`src/rtl/branch_pc_unit.sv`:
```
// branch_pc_unit: status flags, branch condition evaluation and program counter.
//   clk, reset_n             clock and asynchronous active-low reset
//   load_s, Z_in/N_in/V_in   capture ALU flags into the status register
//   pc_op                    00 hold, 01 increment, 10 cond branch, 11 reg jump
//   cond, imm8               branch condition code and signed offset
//   reg_target               register-indirect jump address
//   link                     capture the pre-update PC into link_out
//   pc_out, link_out         registered PC and link register
//   Z, N, V                  registered status flags
//   taken                    one-cycle pulse for a taken conditional branch
module branch_pc_unit #(
  parameter int unsigned     PC_W     = 9,
  parameter logic [PC_W-1:0] RESET_PC = '0
) (
  input  logic            clk,
  input  logic            reset_n,
  input  logic            load_s,
  input  logic            Z_in,
  input  logic            N_in,
  input  logic            V_in,
  input  logic [1:0]      pc_op,
  input  logic [2:0]      cond,
  input  logic [7:0]      imm8,
  input  logic [PC_W-1:0] reg_target,
  input  logic            link,
  output logic [PC_W-1:0] pc_out,
  output logic [PC_W-1:0] link_out,
  output logic            Z,
  output logic            N,
  output logic            V,
  output logic            taken
);

  localparam int unsigned IMM_W = 8;
  localparam int unsigned EXT_W = PC_W - IMM_W;

  localparam logic [1:0] OP_HOLD = 2'b00;
  localparam logic [1:0] OP_INC  = 2'b01;
  localparam logic [1:0] OP_BR   = 2'b10;
  localparam logic [1:0] OP_JMP  = 2'b11;

  logic [PC_W-1:0] pc_q, pc_d;
  logic [PC_W-1:0] link_q, link_d;
  logic            z_q, z_d;
  logic            n_q, n_d;
  logic            v_q, v_d;
  logic            taken_q, taken_d;
  logic            cond_c;
  logic [PC_W-1:0] offset_c;

  // Branch condition from the registered flags only, so a same-cycle flag load
  // never influences the branch it accompanies.
  always_comb begin
    cond_c = 1'b0;
    case (cond)
      3'b000:  cond_c = 1'b1;
      3'b001:  cond_c = z_q;
      3'b010:  cond_c = ~z_q;
      3'b011:  cond_c = n_q ^ v_q;
      3'b100:  cond_c = (n_q ^ v_q) | z_q;
      default: cond_c = 1'b0;
    endcase
  end

  // Sign-extended branch offset.
  always_comb begin
    offset_c = {{EXT_W{imm8[IMM_W-1]}}, imm8};
  end

  // Next-state computation for PC, link, flags and the taken pulse.
  always_comb begin
    pc_d    = pc_q;
    link_d  = link_q;
    z_d     = z_q;
    n_d     = n_q;
    v_d     = v_q;
    taken_d = 1'b0;

    if (load_s) begin
      z_d = Z_in;
      n_d = N_in;
      v_d = V_in;
    end

    case (pc_op)
      OP_INC:  pc_d = pc_q + PC_W'(1);
      OP_BR: begin
        taken_d = cond_c;
        if (cond_c) begin
          pc_d = pc_q + offset_c;
        end
      end
      OP_JMP:  pc_d = reg_target;
      default: pc_d = pc_q;
    endcase

    // Link captures the PC as it was before this update, taken or not.
    if (link && (pc_op != OP_HOLD)) begin
      link_d = pc_q;
    end
  end

  // State registers.
  always_ff @(posedge clk or negedge reset_n) begin
    if (!reset_n) begin
      pc_q    <= RESET_PC;
      link_q  <= '0;
      z_q     <= 1'b0;
      n_q     <= 1'b0;
      v_q     <= 1'b0;
      taken_q <= 1'b0;
    end else begin
      pc_q    <= pc_d;
      link_q  <= link_d;
      z_q     <= z_d;
      n_q     <= n_d;
      v_q     <= v_d;
      taken_q <= taken_d;
    end
  end

  assign pc_out   = pc_q;
  assign link_out = link_q;
  assign Z        = z_q;
  assign N        = n_q;
  assign V        = v_q;
  assign taken    = taken_q;

endmodule

```
`config.mk`:
```
export PLATFORM = ihp-sg13g2
export DESIGN_NAME = branch_pc_unit
export DESIGN_NICKNAME = d
export VERILOG_FILES = /design/src/rtl/branch_pc_unit.sv
export SDC_FILE = /design/constraint.sdc
export NUM_CORES = 1
export LEC_CHECK = 0
export BUFFER_PORTS_ARGS = -buffer_cell sg13g2_buf_4
export CAP_MARGIN = 20
export CORE_UTILIZATION = 55
export CTS_BUF_LIST = sg13g2_buf_4 sg13g2_buf_8
export DETAILED_ROUTE_END_ITERATION = 12
export PLACE_DENSITY = 0.93
export SLEW_MARGIN = 20
export SYNTH_ARGS = -nofsm -noshare
export SYNTH_HDL_FRONTEND = slang
export SYNTH_SLANG_ARGS = --single-unit
```
`constraint.sdc`:
```
create_clock -name clk -period 2.2 [get_ports clk]
set_clock_uncertainty 0.15 [all_clocks]
set_input_delay 0.22 -clock clk [delete_from_list [all_inputs] [get_ports clk]]
set_output_delay 0.22 -clock clk [all_outputs]
set_load 0.05 [all_outputs]
```
`ihp-sg13g2_excerpts/config.mk`:
```
# Some lines of ihp-sg13g2/config.mk
# A value set with ?= is a default, which the design's own settings replace.
export DONT_USE_CELLS += \
sg13g2_lgcp_1 \
sg13g2_sighold \
sg13g2_slgcp_1 \
sg13g2_dfrbp_2
export CORE_MARGIN ?= 17.5
export PLACE_DENSITY ?= 0.65
export MIN_ROUTING_LAYER    ?= Metal2
export MAX_ROUTING_LAYER    ?= Metal5
```
`ihp-sg13g2_excerpts/tech.lef`:
```
# Some lines of ihp-sg13g2/lef/sg13g2_tech.lef
LAYER Metal1
  TYPE ROUTING ;
  DIRECTION HORIZONTAL ;
  PITCH 0.42 ;
  WIDTH 0.16 ;
END Metal1
LAYER Metal2
  TYPE ROUTING ;
  DIRECTION VERTICAL ;
  PITCH 0.48 ;
  WIDTH 0.20 ;
END Metal2
LAYER Metal3
  TYPE ROUTING ;
  DIRECTION HORIZONTAL ;
  PITCH 0.42 ;
  WIDTH 0.20 ;
END Metal3
LAYER Metal4
  TYPE ROUTING ;
  DIRECTION VERTICAL ;
  PITCH 0.48 ;
  WIDTH 0.20 ;
END Metal4
LAYER Metal5
  TYPE ROUTING ;
  DIRECTION HORIZONTAL ;
  PITCH 0.42 ;
  WIDTH 0.20 ;
END Metal5
# Some lines of ihp-sg13g2/lef/sg13g2_stdcell.lef
SITE CoreSite
  CLASS CORE ;
  SIZE 0.48 BY 3.78 ;
END CoreSite
```
`ihp-sg13g2_excerpts/setRC.tcl`:
```
# Some lines of ihp-sg13g2/setRC.tcl
# kohm/um and pF/um, for estimates until the routed wires are extracted.
set_layer_rc -layer Metal2 -resistance 2.53519E-03 -capacitance 1.69121E-04
set_layer_rc -layer Metal3 -resistance 1.54329E-03 -capacitance 1.82832E-04
set_layer_rc -layer Metal4 -resistance 6.31424E-04 -capacitance 1.66454E-04
set_layer_rc -layer Metal5 -resistance 6.84051E-04 -capacitance 8.57431E-05
set_wire_rc -signal -resistance 2.07259E-03 -capacitance 1.73072E-04
set_wire_rc -clock -resistance 2.48603E-03 -capacitance 1.44812E-04
```
`ihp-sg13g2_excerpts/cells.lib`:
```
/* Parts of the Liberty data used for synthesis and timing (excerpt, values as in the source). It
   holds, for a selection of cell families, the type with the most instances after synthesis of the
   first run. It also covers part of the worst setup path after layout of the first run. Some of
   that path's arcs have their delay table, with only the index points near the path's slews and
   loads. Of an arc's conditions, only those that set its delay on the path are kept. Further tables
   are examples, with their first few index points only. Everything else is left out. */
/* ihp-sg13g2/lib/sg13g2_stdcell_typ_1p20V_25C.lib */
library (sg13g2_stdcell_typ_1p20V_25C) {
  delay_model : table_lookup;
  capacitive_load_unit (1,pf);
  leakage_power_unit : "1pW";
  time_unit : "1ns";
  voltage_unit : "1V";
  nom_temperature : 25;
  nom_voltage : 1.2;
  operating_conditions (sg13g2_stdcell_typ_1p20V_25C) {
    process : 1;
    temperature : 25;
    voltage : 1.2;
  }
  power_lut_template (POWER_7x7ds1) {
    variable_1 : input_transition_time;
    variable_2 : total_output_net_capacitance;
  }
  lu_table_template (TIMING_DELAY_7x7ds1) {
    variable_1 : input_net_transition;
    variable_2 : total_output_net_capacitance;
  }
  power_lut_template (passive_POWER_7x1ds1) {
    variable_1 : input_transition_time;
  }
  cell (sg13g2_a221oi_1) {
    area : 14.5152;
    pin (Y) {
      direction : "output";
      function : "!((A1*A2)+(B1*B2)+C1)";
      timing () {
        related_pin : "B1";
        timing_sense : negative_unate;
        timing_type : combinational;
        when : "(A1 * !A2 * B2 * !C1)";
        cell_fall (TIMING_DELAY_7x7ds1) {
          index_1 ("0.0186, 0.0966");
          index_2 ("0.001, 0.0234");
          values ( \
            "0.0456987, 0.140543", \
            "0.0772352, 0.182867" \
          );
        }
      }
    }
    pin (A1) {
      direction : "input";
      capacitance : 0.00296655;
      rise_capacitance : 0.00294125;
      fall_capacitance : 0.00299185;
    }
    pin (A2) {
      direction : "input";
      capacitance : 0.00300247;
      rise_capacitance : 0.00305076;
      fall_capacitance : 0.00295419;
    }
    pin (B1) {
      direction : "input";
      capacitance : 0.00292453;
      rise_capacitance : 0.00291621;
      fall_capacitance : 0.00293285;
    }
    pin (B2) {
      direction : "input";
      capacitance : 0.00302059;
      rise_capacitance : 0.00308525;
      fall_capacitance : 0.00295594;
    }
    pin (C1) {
      direction : "input";
      capacitance : 0.0028559;
      rise_capacitance : 0.00293337;
      fall_capacitance : 0.00277843;
    }
  }
  cell (sg13g2_buf_1) {
    area : 7.2576;
    pin (X) {
      direction : "output";
      function : "A";
      timing () {
        related_pin : "A";
        timing_sense : positive_unate;
        timing_type : combinational;
        cell_rise (TIMING_DELAY_7x7ds1) {
          index_1 ("0.0186, 0.0966");
          index_2 ("0.0234, 0.039, 0.0648");
          values ( \
            "0.115315, 0.158891, 0.230819", \
            "0.149228, 0.192875, 0.26469" \
          );
        }
      }
    }
    pin (A) {
      direction : "input";
      capacitance : 0.00226339;
      rise_capacitance : 0.00229273;
      fall_capacitance : 0.00223405;
    }
  }
  cell (sg13g2_dfrbpq_1) {
    area : 48.9888;
    cell_leakage_power : 510.516;
    pin (Q) {
      direction : "output";
      function : "IQ";
      timing () {
        related_pin : "CLK";
        timing_sense : non_unate;
        timing_type : rising_edge;
        cell_rise (TIMING_DELAY_7x7ds1) {
          index_1 ("0.0186, 0.0966");
          index_2 ("0.001, 0.0234, 0.039");
          values ( \
            "0.156312, 0.221556, 0.264872", \
            "0.193883, 0.259702, 0.303134" \
          );
        }
      }
    }
    pin (CLK) {
      direction : "input";
      capacitance : 0.00276968;
      rise_capacitance : 0.00296935;
      fall_capacitance : 0.00253673;
      internal_power () {
        rise_power (passive_POWER_7x1ds1) {
          index_1 ("0.0186, 0.0966, 0.174");
          values ( \
            "0.0110468, 0.0106605, 0.0106869" \
          );
        }
      }
    }
    pin (D) {
      direction : "input";
      capacitance : 0.00141962;
      rise_capacitance : 0.00140953;
      fall_capacitance : 0.00142972;
    }
    pin (RESET_B) {
      direction : "input";
      capacitance : 0.00508666;
      rise_capacitance : 0.00509659;
      fall_capacitance : 0.00507838;
    }
    ff (IQ,IQN) {
      clear : "RESET_B'";
      clocked_on : "CLK";
      next_state : "D";
    }
  }
  cell (sg13g2_nand2_1) {
    area : 7.2576;
    cell_leakage_power : 81.2456;
    pin (Y) {
      direction : "output";
      function : "!(A*B)";
    }
    pin (A) {
      direction : "input";
      capacitance : 0.00288593;
      rise_capacitance : 0.00292764;
      fall_capacitance : 0.00284422;
    }
    pin (B) {
      direction : "input";
      capacitance : 0.00297812;
      rise_capacitance : 0.00309603;
      fall_capacitance : 0.0028602;
    }
  }
  cell (sg13g2_nand3_1) {
    area : 9.072;
    pin (Y) {
      direction : "output";
      function : "!(A*B*C)";
      timing () {
        related_pin : "B";
        timing_sense : negative_unate;
        timing_type : combinational;
        cell_fall (TIMING_DELAY_7x7ds1) {
          index_1 ("0.0966, 0.174, 0.3294, 0.6408");
          index_2 ("0.001, 0.0234, 0.039");
          values ( \
            "0.0793009, 0.223065, 0.316535", \
            "0.0964369, 0.254611, 0.349713", \
            "0.119542, 0.308527, 0.411013", \
            "0.151558, 0.395689, 0.514605" \
          );
        }
      }
    }
    pin (A) {
      direction : "input";
      capacitance : 0.00287977;
      rise_capacitance : 0.00291574;
      fall_capacitance : 0.0028438;
    }
    pin (B) {
      direction : "input";
      capacitance : 0.00300949;
      rise_capacitance : 0.00311491;
      fall_capacitance : 0.00290407;
    }
    pin (C) {
      direction : "input";
      capacitance : 0.00297917;
      rise_capacitance : 0.00310025;
      fall_capacitance : 0.00285809;
    }
  }
  cell (sg13g2_nor2_1) {
    area : 7.2576;
    cell_leakage_power : 82.9235;
    pin (Y) {
      direction : "output";
      function : "!(A+B)";
    }
    pin (A) {
      direction : "input";
      capacitance : 0.00304068;
      rise_capacitance : 0.00301218;
      fall_capacitance : 0.00306918;
    }
    pin (B) {
      direction : "input";
      capacitance : 0.00291906;
      rise_capacitance : 0.00299277;
      fall_capacitance : 0.00284534;
    }
  }
  cell (sg13g2_nor4_2) {
    area : 21.7728;
    pin (Y) {
      direction : "output";
      function : "!(A+B+C+D)";
      timing () {
        related_pin : "A";
        timing_sense : negative_unate;
        timing_type : combinational;
        cell_rise (TIMING_DELAY_7x7ds1) {
          index_1 ("0.0186, 0.0966");
          index_2 ("0.001, 0.0468");
          values ( \
            "0.111204, 0.386114", \
            "0.13666, 0.41212" \
          );
        }
      }
    }
    pin (A) {
      direction : "input";
      capacitance : 0.00575888;
      rise_capacitance : 0.00569235;
      fall_capacitance : 0.0058254;
    }
    pin (B) {
      direction : "input";
      capacitance : 0.00571716;
      rise_capacitance : 0.00569981;
      fall_capacitance : 0.0057345;
    }
    pin (C) {
      direction : "input";
      capacitance : 0.00567206;
      rise_capacitance : 0.00570015;
      fall_capacitance : 0.00564397;
    }
    pin (D) {
      direction : "input";
      capacitance : 0.00553397;
      rise_capacitance : 0.00571868;
      fall_capacitance : 0.00534926;
    }
  }
  cell (sg13g2_o21ai_1) {
    area : 9.072;
    cell_leakage_power : 126.64;
    pin (Y) {
      direction : "output";
      function : "!((A1+A2)*B1)";
      timing () {
        related_pin : "A2";
        timing_sense : negative_unate;
        timing_type : combinational;
        cell_fall (TIMING_DELAY_7x7ds1) {
          index_1 ("0.0966, 0.174, 0.3294");
          index_2 ("0.001, 0.0234");
          values ( \
            "0.0625656, 0.168741", \
            "0.0752713, 0.197652", \
            "0.0903018, 0.244209" \
          );
        }
      }
      internal_power () {
        related_pin : "B1";
        rise_power (POWER_7x7ds1) {
          index_1 ("0.0186, 0.0966");
          index_2 ("0.001, 0.0234");
          values ( \
            "0.00172614, 0.00224959", \
            "0.00156982, 0.00200902" \
          );
        }
      }
    }
    pin (A1) {
      direction : "input";
      capacitance : 0.00337155;
      rise_capacitance : 0.00346418;
      fall_capacitance : 0.00327892;
    }
    pin (A2) {
      direction : "input";
      capacitance : 0.0033406;
      rise_capacitance : 0.00352754;
      fall_capacitance : 0.00315366;
    }
    pin (B1) {
      direction : "input";
      capacitance : 0.00320963;
      rise_capacitance : 0.00329962;
      fall_capacitance : 0.00311964;
    }
  }
  cell (sg13g2_or2_1) {
    area : 9.072;
    pin (X) {
      direction : "output";
      function : "(A+B)";
      timing () {
        related_pin : "B";
        timing_sense : positive_unate;
        timing_type : combinational;
        cell_rise (TIMING_DELAY_7x7ds1) {
          index_1 ("0.0186, 0.0966");
          index_2 ("0.001, 0.0234, 0.039");
          values ( \
            "0.0521907, 0.117816, 0.161141", \
            "0.0863646, 0.152687, 0.196159" \
          );
        }
      }
    }
    pin (A) {
      direction : "input";
      capacitance : 0.00246875;
      rise_capacitance : 0.0024593;
      fall_capacitance : 0.00247819;
    }
    pin (B) {
      direction : "input";
      capacitance : 0.00229712;
      rise_capacitance : 0.00234896;
      fall_capacitance : 0.00224527;
    }
  }
}
```
After elaboration in Yosys (flattened, before gate mapping)
Cells that the tools add are included.

Word-level logic and storage cells: 28. Register bits: 22. Input port bits: 29. Output and inout bits: 22.

Bitwise logic cells: 3. Reductions and logical operators: 5. Mux-type cells: 4. Add/sub/neg operators: 2. Eq/ne operators: 8.

Operator list (count): $pmux W9 S3 (1); $add A9 B1 Y9 const B (1); $add A9 B9 Y9 (1); $mux W9 (1); $eq A3 B2 Y1 const B (2); $pmux W1 S5 (1); $eq A2 B2 Y1 const B (2); $eq A3 B1 Y1 const B (1); $eq A3 B3 Y1 const B (1); $logic_not A3 Y1 (1); $reduce_bool A3 Y1 (1); $eq A2 B1 Y1 const B (1); $ne A2 B2 Y1 const B (1); $reduce_and A2 Y1 (1); $reduce_bool A2 Y1 (1); $logic_and A1 B1 Y1 (1); $mux W1 (1); $not A1 Y1 (1); $or A1 B1 Y1 (1); $xor A1 B1 Y1 (1).

Depth between registers and ports, before layout
Gate-level depths: netlist of the first run.

Word-level depth: 5. Mapped depth: 10. Mapped depth without buffers: 9.

Worst setup path after synthesis of the first run
No wires, ideal clock.

Path kind: register -> register. Start point: reg pc_q[0], in the netlist pc_out[0]. End point: reg pc_q[6], in the netlist pc_out[6]. Data arrival time: 1.599 ns. Buffers on the path: 1. Setup time: 0.135 ns. Required time: 1.915 ns. Stages on the path, launching flop included: 10. Period minus slack after synthesis: 1.884 ns. Path slack: 0.316 ns. Path through: dfrbpq_1 -> buf_8 -> a21o_1 -> a21o_1 -> nand4_1 -> a21oi_1 -> o21ai_1 -> a221oi_1 -> a21oi_1 -> nor4_2.

Word-level cells in the longest chain between the ends: 3. Elaborated cells between the ends (all ways): 4. Classes of those cells: 2 x add/sub; 2 x mux.

Ends and longest elaborated chain: start, declared (line 42) `logic [PC_W-1:0] pc_q, pc_d;`; start signal, assigned (line 113) `pc_q <= pc_d;`; $add A9 B9 Y9 (line 90) `pc_d = pc_q + offset_c;`; $mux W9 (line 89) `if (cond_c) begin`; $pmux W9 S3 (*) (line 85) `case (pc_op)`.

Every way passes the cells marked *; elsewhere a longest branch is shown, timed or not. The select of a mux whose other input is x is not followed. A chain may end at the register's enable or synchronous reset.

Worst setup path after layout of the first run
Start point: reg pc_q[1], in the netlist pc_out[1]. End point: reg pc_q[6], in the netlist pc_out[6].

Same word-level chain as after synthesis.

Use of the excerpt's cells after synthesis of the first run
Instances and area: o21ai_1 (count 31, area 281.2 µm²); nand2_1 (count 23, area 166.9 µm²); dfrbpq_1 (count 22, area 1077.8 µm²); nor2_1 (count 21, area 152.4 µm²); nand3_1 (count 9, area 81.6 µm²); buf_1 (count 6, area 43.5 µm²); a221oi_1 (count 4, area 58.1 µm²); or2_1 (count 3, area 27.2 µm²); nor4_2 (count 2, area 43.5 µm²); types not in the excerpt (18) (count 96, area 1090.2 µm²); all cells (count 217, area 3022.6 µm²).

Worst setup path after layout of the first run, arc by arc
With extracted wires. A load is pins plus wire; the timer also models wire resistance, so a delay can differ from the table's value at that load.

Path kind: register -> register. Clock arrival at the launching flip-flop: 0.1825 ns.

Arcs: dfrbpq_1 (timing arc CLK to Q, edges rise to rise, wire delay to the input 0.0000 ns, input slew 0.0406 ns, load 0.0153 pF, cell delay 0.2085 ns); buf_1 (timing arc A to X, edges rise to rise, wire delay to the input 0.0001 ns, input slew 0.0703 ns, load 0.0440 pF, cell delay 0.1950 ns); nand3_1 (timing arc B to Y, edges rise to fall, wire delay to the input 0.0005 ns, input slew 0.1840 ns, load 0.0071 pF, cell delay 0.1417 ns); a21oi_2 (timing arc B1 to Y, edges fall to rise, wire delay to the input 0.0001 ns, input slew 0.0975 ns, load 0.0156 pF, cell delay 0.1129 ns); or2_1 (timing arc B to X, edges rise to rise, wire delay to the input 0.0001 ns, input slew 0.0963 ns, load 0.0040 pF, cell delay 0.0951 ns); a221oi_1 (timing arc B1 to Y, edges rise to fall, wire delay to the input 0.0000 ns, input slew 0.0288 ns, load 0.0194 pF, cell delay 0.1287 ns); a21oi_2 (timing arc A2 to Y, edges fall to rise, wire delay to the input 0.0002 ns, input slew 0.1543 ns, load 0.0168 pF, cell delay 0.1417 ns); o21ai_1 (timing arc A2 to Y, edges rise to fall, wire delay to the input 0.0002 ns, input slew 0.1124 ns, load 0.0082 pF, cell delay 0.1004 ns); a221oi_1 (timing arc B2 to Y, edges fall to rise, wire delay to the input 0.0001 ns, input slew 0.0836 ns, load 0.0093 pF, cell delay 0.2061 ns); a21oi_1 (timing arc A1 to Y, edges rise to fall, wire delay to the input 0.0001 ns, input slew 0.1802 ns, load 0.0081 pF, cell delay 0.1282 ns); nor4_2 (timing arc A to Y, edges fall to rise, wire delay to the input 0.0001 ns, input slew 0.0894 ns, load 0.0016 pF, cell delay 0.1380 ns).

Data arrival time: 1.7802 ns. Required time: 2.1031 ns. Path slack: 0.3228 ns.

==> results of run 1 <==
stage by stage:
stage | cells | utilization [%] | area, sq um
5_1_grt | 278 | 72.4 | 3820
3_3_place_gp | 271 | 70.9 | 3740
2_1_floorplan | 217 | - | 3020
4_1_cts | 278 | 72.4 | 3820
3_5_place_dp | 271 | 70.9 | 3740
6_report | 278 | 72.4 | 3820
where the power goes:
part           switching [mW]  total (mW)  internal (mW)
Clock                  0.0785       0.165         0.0862
Sequential             0.0964       0.822          0.726
Combinational           0.539       0.889          0.350
Total                   0.714        1.88           1.16
cell usage after synthesis:
library cell and number:
a221oi_1 4, a21oi_1 16, a21o_1 9, nor4_2 2
buf_1 6, or3_1 1, a22oi_1 6, inv_1 10
dfrbpq_1 22, nand3_1 9, mux2_1 9, xnor2_1 3
nor2_1 21, nand4_1 6, nand2b_1 4, and2_1 8
buf_4 1, and4_1 5, xor2_1 3, nor3_1 8
nor2b_2 1, buf_8 2, nand3b_1 2, or2_1 3
o21ai_1 31, nand2_1 23, a21oi_2 2
placed cells by master (no fill, tap or decap), drive strengths merged:
cell type  instances
xnor2              3
nand4              6
nor2              21
or3                1
a21oi             18
and2               8
nand3b             2
a221oi             4
dfrbpq            22
o21ai             31
nor4               2
a21o               9
xor2               3
mux2               9
nand3              9
a22oi              6
nor2b              1
and4               5
nand2b             4
or2                3
inv               12
nand2             23
nor3               8
buf               68
per-layer routing:
layer	global-route usage, %	up-vias	share of wire, %
Metal3	10.6	40	41
Metal4	0	0	2.3
Metal1	-	917	-
Metal2	20.4	752	57
Metal5	0	-	0
kinds of logic after synthesis:
logic type	synth area share (%)
AO/OA/AOI/OAI	22.9
multiplexers	5.40
flip-flops	35.7
buffers and inverters	5.28
AND/OR/NAND/NOR	27.9
XOR/XNOR	2.88
path summary, 6_finish.rpt:
| path | end | slack, ps | cells after the start |
|---|---|---|---|
| worst max-delay path | pc_out[6] | 320 | 10 |
| worst min-delay path | V | 80 | 2 |
| worst max register to register | pc_out[6] | 320 | 10 |
| worst min register to register | link_out[4] | 140 | 2 |
| max in group asynchronous | pc_out[4] | 1530 | 2 |
| min in group asynchronous | link_out[6] | 90 | 1 |
cell type report:
class	instances	area, sq um
clock buffer	5	72.6
clock inverter	2	10.9
fill	270	1450
inverter	10	54.4
multi-input combinational	176	1790
sequential	22	1080
timing repair buffer	63	820
worst max-delay path, cell delays in order (launching register included):
cell,delay (ps)
dfrbpq_1,210
buf_1,200
nand3_1,140
a21oi_2,110
or2_1,100
a221oi_1,130
a21oi_2,140
o21ai_1,100
a221oi_1,210
a21oi_1,130
nor4_2,140
sequential cells by signal, indices dropped and copies added (netlist names):
signal and cells:
N 1, Z 1, taken 1, link_out 9, V 1, pc_out 9
==> run_results.csv, run 1 <==
group,metric,value,unit
route,drt-initial-drc-count,123,
route,metal3WireLength,2530,um
placed_design,place_congestion,0.494,
global_route,first_global_vias,1709,
setup_path,critical_path_arrival,1780,ps
route,drc,0,
timing,fin_hold_ws,81.4,ps
pwr,power.density,491,mW/mm^2
flow_run,drv.max_cap_violation_count,0,
route,routed-via-count,1709,
min_path,min_from,"V_in",
floorplanning,initial_core_util,57.3,%
global_route,grt.total_usage,7.42,%
status,status,"complete, no violations",
timing,fanout_violations,0,
synthesis,post_synth_inst_count,217,
clock_tree,cts_setup_buffers,0,
floorplanning,row_count,19,
synthesis,synth_top_cells_by_area,"dfrbpq_1 36%, o21ai_1 9.3%, nand2_1 5.5%",
timing,hold_violations,0,
synthesis,post_synth_num_cell_types,27,
floorplanning,die_area,0.0119,sq mm
synthesis,synth.net_count,246,
clock_tree,insertion_delay,180,ps
setup_path,worstSetupPathType,"register to register",
finish,insertedDiodeCount,0,
placed_design,place_worst_setup_slack,280,ps
timing,slew-limit-headroom,85.1,%
global_route,gr-total-overflow,0,
clock_tree,cts_resized,0,
route,wl,6180,um
synthesis,sequential_to_total_area_share_from_yosys_stat,35.7,%
synthesis,yosys.area.top_type_share,35.7,%
clock_tree,cts-buffers-inserted,5,
clock_tree,cts_root_buf,"buf_4",
global_route,grt_first_pass_wirelength,10500,um
global_route,antenna_found_initial,0,
synthesis,synth_warnings,1,
clock_tree,clock_tree.htree_level_count,2,
global_route,grt_start_max_net_pins,9,
route,dr_wl_metal4,139,um
clock_tree,cts.clk_slew.worst_paths,40,ps
setup_path,setup.worst_path.end_class,"register",
timing,final_critical_path_required_period,1880,ps
pwr,power.ir.vdd_worst,5010,uV
finish,area.growth.synth_to_final,26.4,%
setup_path,r2r_start,"pc_out[1]",
floorplanning,io-pin-count,51,
clock_tree,cts-root-to-sink-buffers,2,
route,routed_via_count_divided_by_cell_count,6.15,
floorplanning,fp.dieH,109,um
clock_tree,cts_hold_buffers,0,
synthesis,syn-cell-area,0.00302,sq mm
route,detail_route.first_pass.iterations,4,
floorplanning,core-area,0.00527,sq mm
finish,drive_above_1_share,21.6,%
clock_tree,clock_sinks,22,
timing,timing.final.crit_share,85.3,%
placed_design,dp_hpwl,5180,um
timing,slew_violations,0,
route,ant_nets,0,
timing,final_worst_setup_slack,323,ps
timing,achievable-frequency,0.533,GHz
route,route.detailed.wl_per_inst,22.2,um
setup_path,worstPathRequired,2100,ps
clock_tree,tritoncts,"built",
min_path,hp-class,"input pin to register",
floorplanning,num_tap_cells,0,
timing,rsz_0062_raised_after_global_routing,"no",
synthesis,ys_ff_latch,22,
timing,worst_slew_pin_slew,372,ps
setup_path,worstPathMaxFanout,8,
setup_path,setup.worst_path.start,"pc_out[1]",
setup_path,start_kind,"register",
placed_design,port_buffers,50,
pwr,finalPower,1.88,mW
pwr,leakagePower,113,nW
synthesis,synth_top_area_cell,"dfrbpq_1",
synthesis,syn-mean-instance-area,13.9,sq um
timing,finalSetupViolations,0,
finish,finalNetCount,307,
timing,finalSetupTns,0,ps
route,wl_metal2,3500,um
floorplanning,die_width,109,um
Note: power is estimated with default switching activity, not from simulation.
==> inputs of run 2 (changes only) <==
- CORE_ASPECT_RATIO: default -> 1.4
==> run_results.csv, run 2 (synthesis results as in run 1) <==
group,metric,value,unit
status,status,"complete, no violations",
pwr,switching_power,717,uW
clock_tree,cts_root_buf,"buf_4",
clock_tree,clock_tree.htree_level_count,2,
finish,insertedDiodeCount,0,
timing,hold_violations,0,
pwr,power.density,491,mW/mm^2
clock_tree,cts-buffers-inserted,5,
floorplanning,fp.dieH,123,um
finish,drive_above_1_share,21.9,%
setup_path,reg2reg_setup_slack,300,ps
clock_tree,cts_hold_buffers,0,
setup_path,timing.rr.end,"pc_out[6]",
clock_tree,cts-root-to-sink-buffers,2,
floorplanning,die_width,97.7,um
global_route,antenna_found_initial,0,
global_route,grt_first_pass_wirelength,10500,um
timing,rsz_0062_raised_after_global_routing,"no",
pwr,netSwitchingFraction,38.2,%
floorplanning,io-pin-count,51,
floorplanning,core-area,0.00515,sq mm
placed_design,place_congestion,0.473,
clock_tree,cts_resized,0,
pwr,power.combinational.fraction,47.0,%
timing,fanout_violations,0,
timing,worst_slew_pin_slew,410,ps
route,wl,6670,um
placed_design,port_buffers,50,
timing,finalSetupViolations,0,
pwr,power_frac_seq,43.7,%
placed_design,dp_hpwl,5600,um
setup_path,critical_path_arrival,1810,ps
finish,final_cell_mix,"56 x buf_4, 31 x o21ai_1, 23 x nand2_1",
clock_tree,insertion_delay,190,ps
clock_tree,tritoncts,"built",
flow_run,drv.max_cap_violation_count,0,
floorplanning,die_area,0.0120,sq mm
route,ant_nets,0,
finish,fillers,264,
setup_path,rr_worst_depth,8,
min_path,hp-class,"input pin to register",
pwr,cellInternalPower,1.16,mW
route,drc,0,
route,detail_route.first_pass.iterations,4,
global_route,grt.total_usage,7.76,%
route,route.detailed.wl_per_inst,24.0,um
finish,final_core_utilization,74.3,%
min_path,worst_hold_path.endpoint,"N",
floorplanning,num_tap_cells,0,
setup_path,start_kind,"register",
min_path,min_from,"N_in",
pwr,pwr-share-clk,9.3,%
setup_path,r2r_start,"pc_out[0]",
floorplanning,initial_core_util,58.7,%
route,routed-via-count,1802,
timing,finalSetupTns,0,ps
route,drt-initial-drc-count,175,
finish,finalNetCount,307,
finish,area.growth.synth_to_final,26.7,%
setup_path,worstSetupPathType,"register to register",
setup_path,setup.worst_path.end_class,"register",
setup_path,worstPathMaxFanout,6,
setup_path,worstPathRequired,2110,ps
timing,timing.final.crit_share,86.3,%
pwr,leakagePower,106,nW
floorplanning,row_count,22,
global_route,first_global_vias,1684,
timing,achievable-frequency,0.527,GHz
timing,slew_violations,0,
timing,slew-limit-headroom,83.6,%
timing,final_critical_path_required_period,1900,ps
clock_tree,cts.clk_slew.worst_paths,40,ps
finish,layout_commonest_cell,"buf_4",
pwr,power.ir.vdd_worst,3640,uV
min_path,worstHoldPathCells,2,
clock_tree,cts_setup_buffers,0,
route,routed_via_count_divided_by_cell_count,6.48,
clock_tree,clock_sinks,22,
global_route,grt_start_max_net_pins,9,
global_route,gr-total-overflow,0,
## run 2: layout make-up
class | count | area (sq um) | area share, %
Multi-Input combinational cell | 176 | 1790 | 46.6
Timing Repair Buffer | 63 | 827 | 21.6
Clock buffer | 5 | 72.6 | 1.90
Sequential cell | 22 | 1080 | 28.2
Clock inverter | 2 | 10.9 | 0.284
Inverter | 10 | 54.4 | 1.42
## run 2: per-layer routing
metal	GRT usage (%)	routed length, um	up-vias
Metal4	0.277	503	0
Metal5	0	0	-
Metal1	-	-	917
Metal2	21.0	3450	801
Metal3	10.9	2720	84
## run 2: critical path, stage by stage, from the launching register on
cell and delay, ps:
dfrbpq_1 230, a21o_1 190, a21o_1 150, nand4_1 230, a21oi_1 240, o21ai_1 130
a221oi_1 190, a21oi_1 120, nor4_2 140
## run 2: how the worst max path moves through the flow
stage | startpoint | endpoint | slack [ps] | cells after the start
6_report | pc_out[0] | pc_out[6] | 300 | 8
5_1_grt | pc_out[0] | pc_out[6] | 170 | 8
4_1_cts | pc_out[0] | pc_out[6] | 320 | 8
3_5_place_dp | pc_op[1] | pc_out[6] | 260 | 9
3_3_place_gp | pc_op[1] | pc_out[8] | 320 | 10
2_1_floorplan | pc_out[0] | pc_out[6] | 320 | 9
## run 2: per-stage QoR
step	cell area [sq um]	instances	setup WS, ps	hold slack [ps]	power, mW
after floorplan	3020	217	316	167	1.41
after global placement	3740	271	316	126	1.69
after detailed placement	3740	271	263	132	1.71
after CTS	3830	278	324	78.7	1.89
after global routing	3830	278	169	71.6	1.98
final	3830	278	302	78.9	1.88
## run 2: power groups by stage
stage | clock network, mW | logic [mW] | registers (mW)
after floorplan | 0 | 0.379 | 1.03
after global placement | 0 | 0.867 | 0.828
after detailed placement | 0 | 0.884 | 0.829
after CTS | 0.178 | 0.887 | 0.824
after global routing | 0.192 | 0.948 | 0.842
final | 0.175 | 0.884 | 0.822
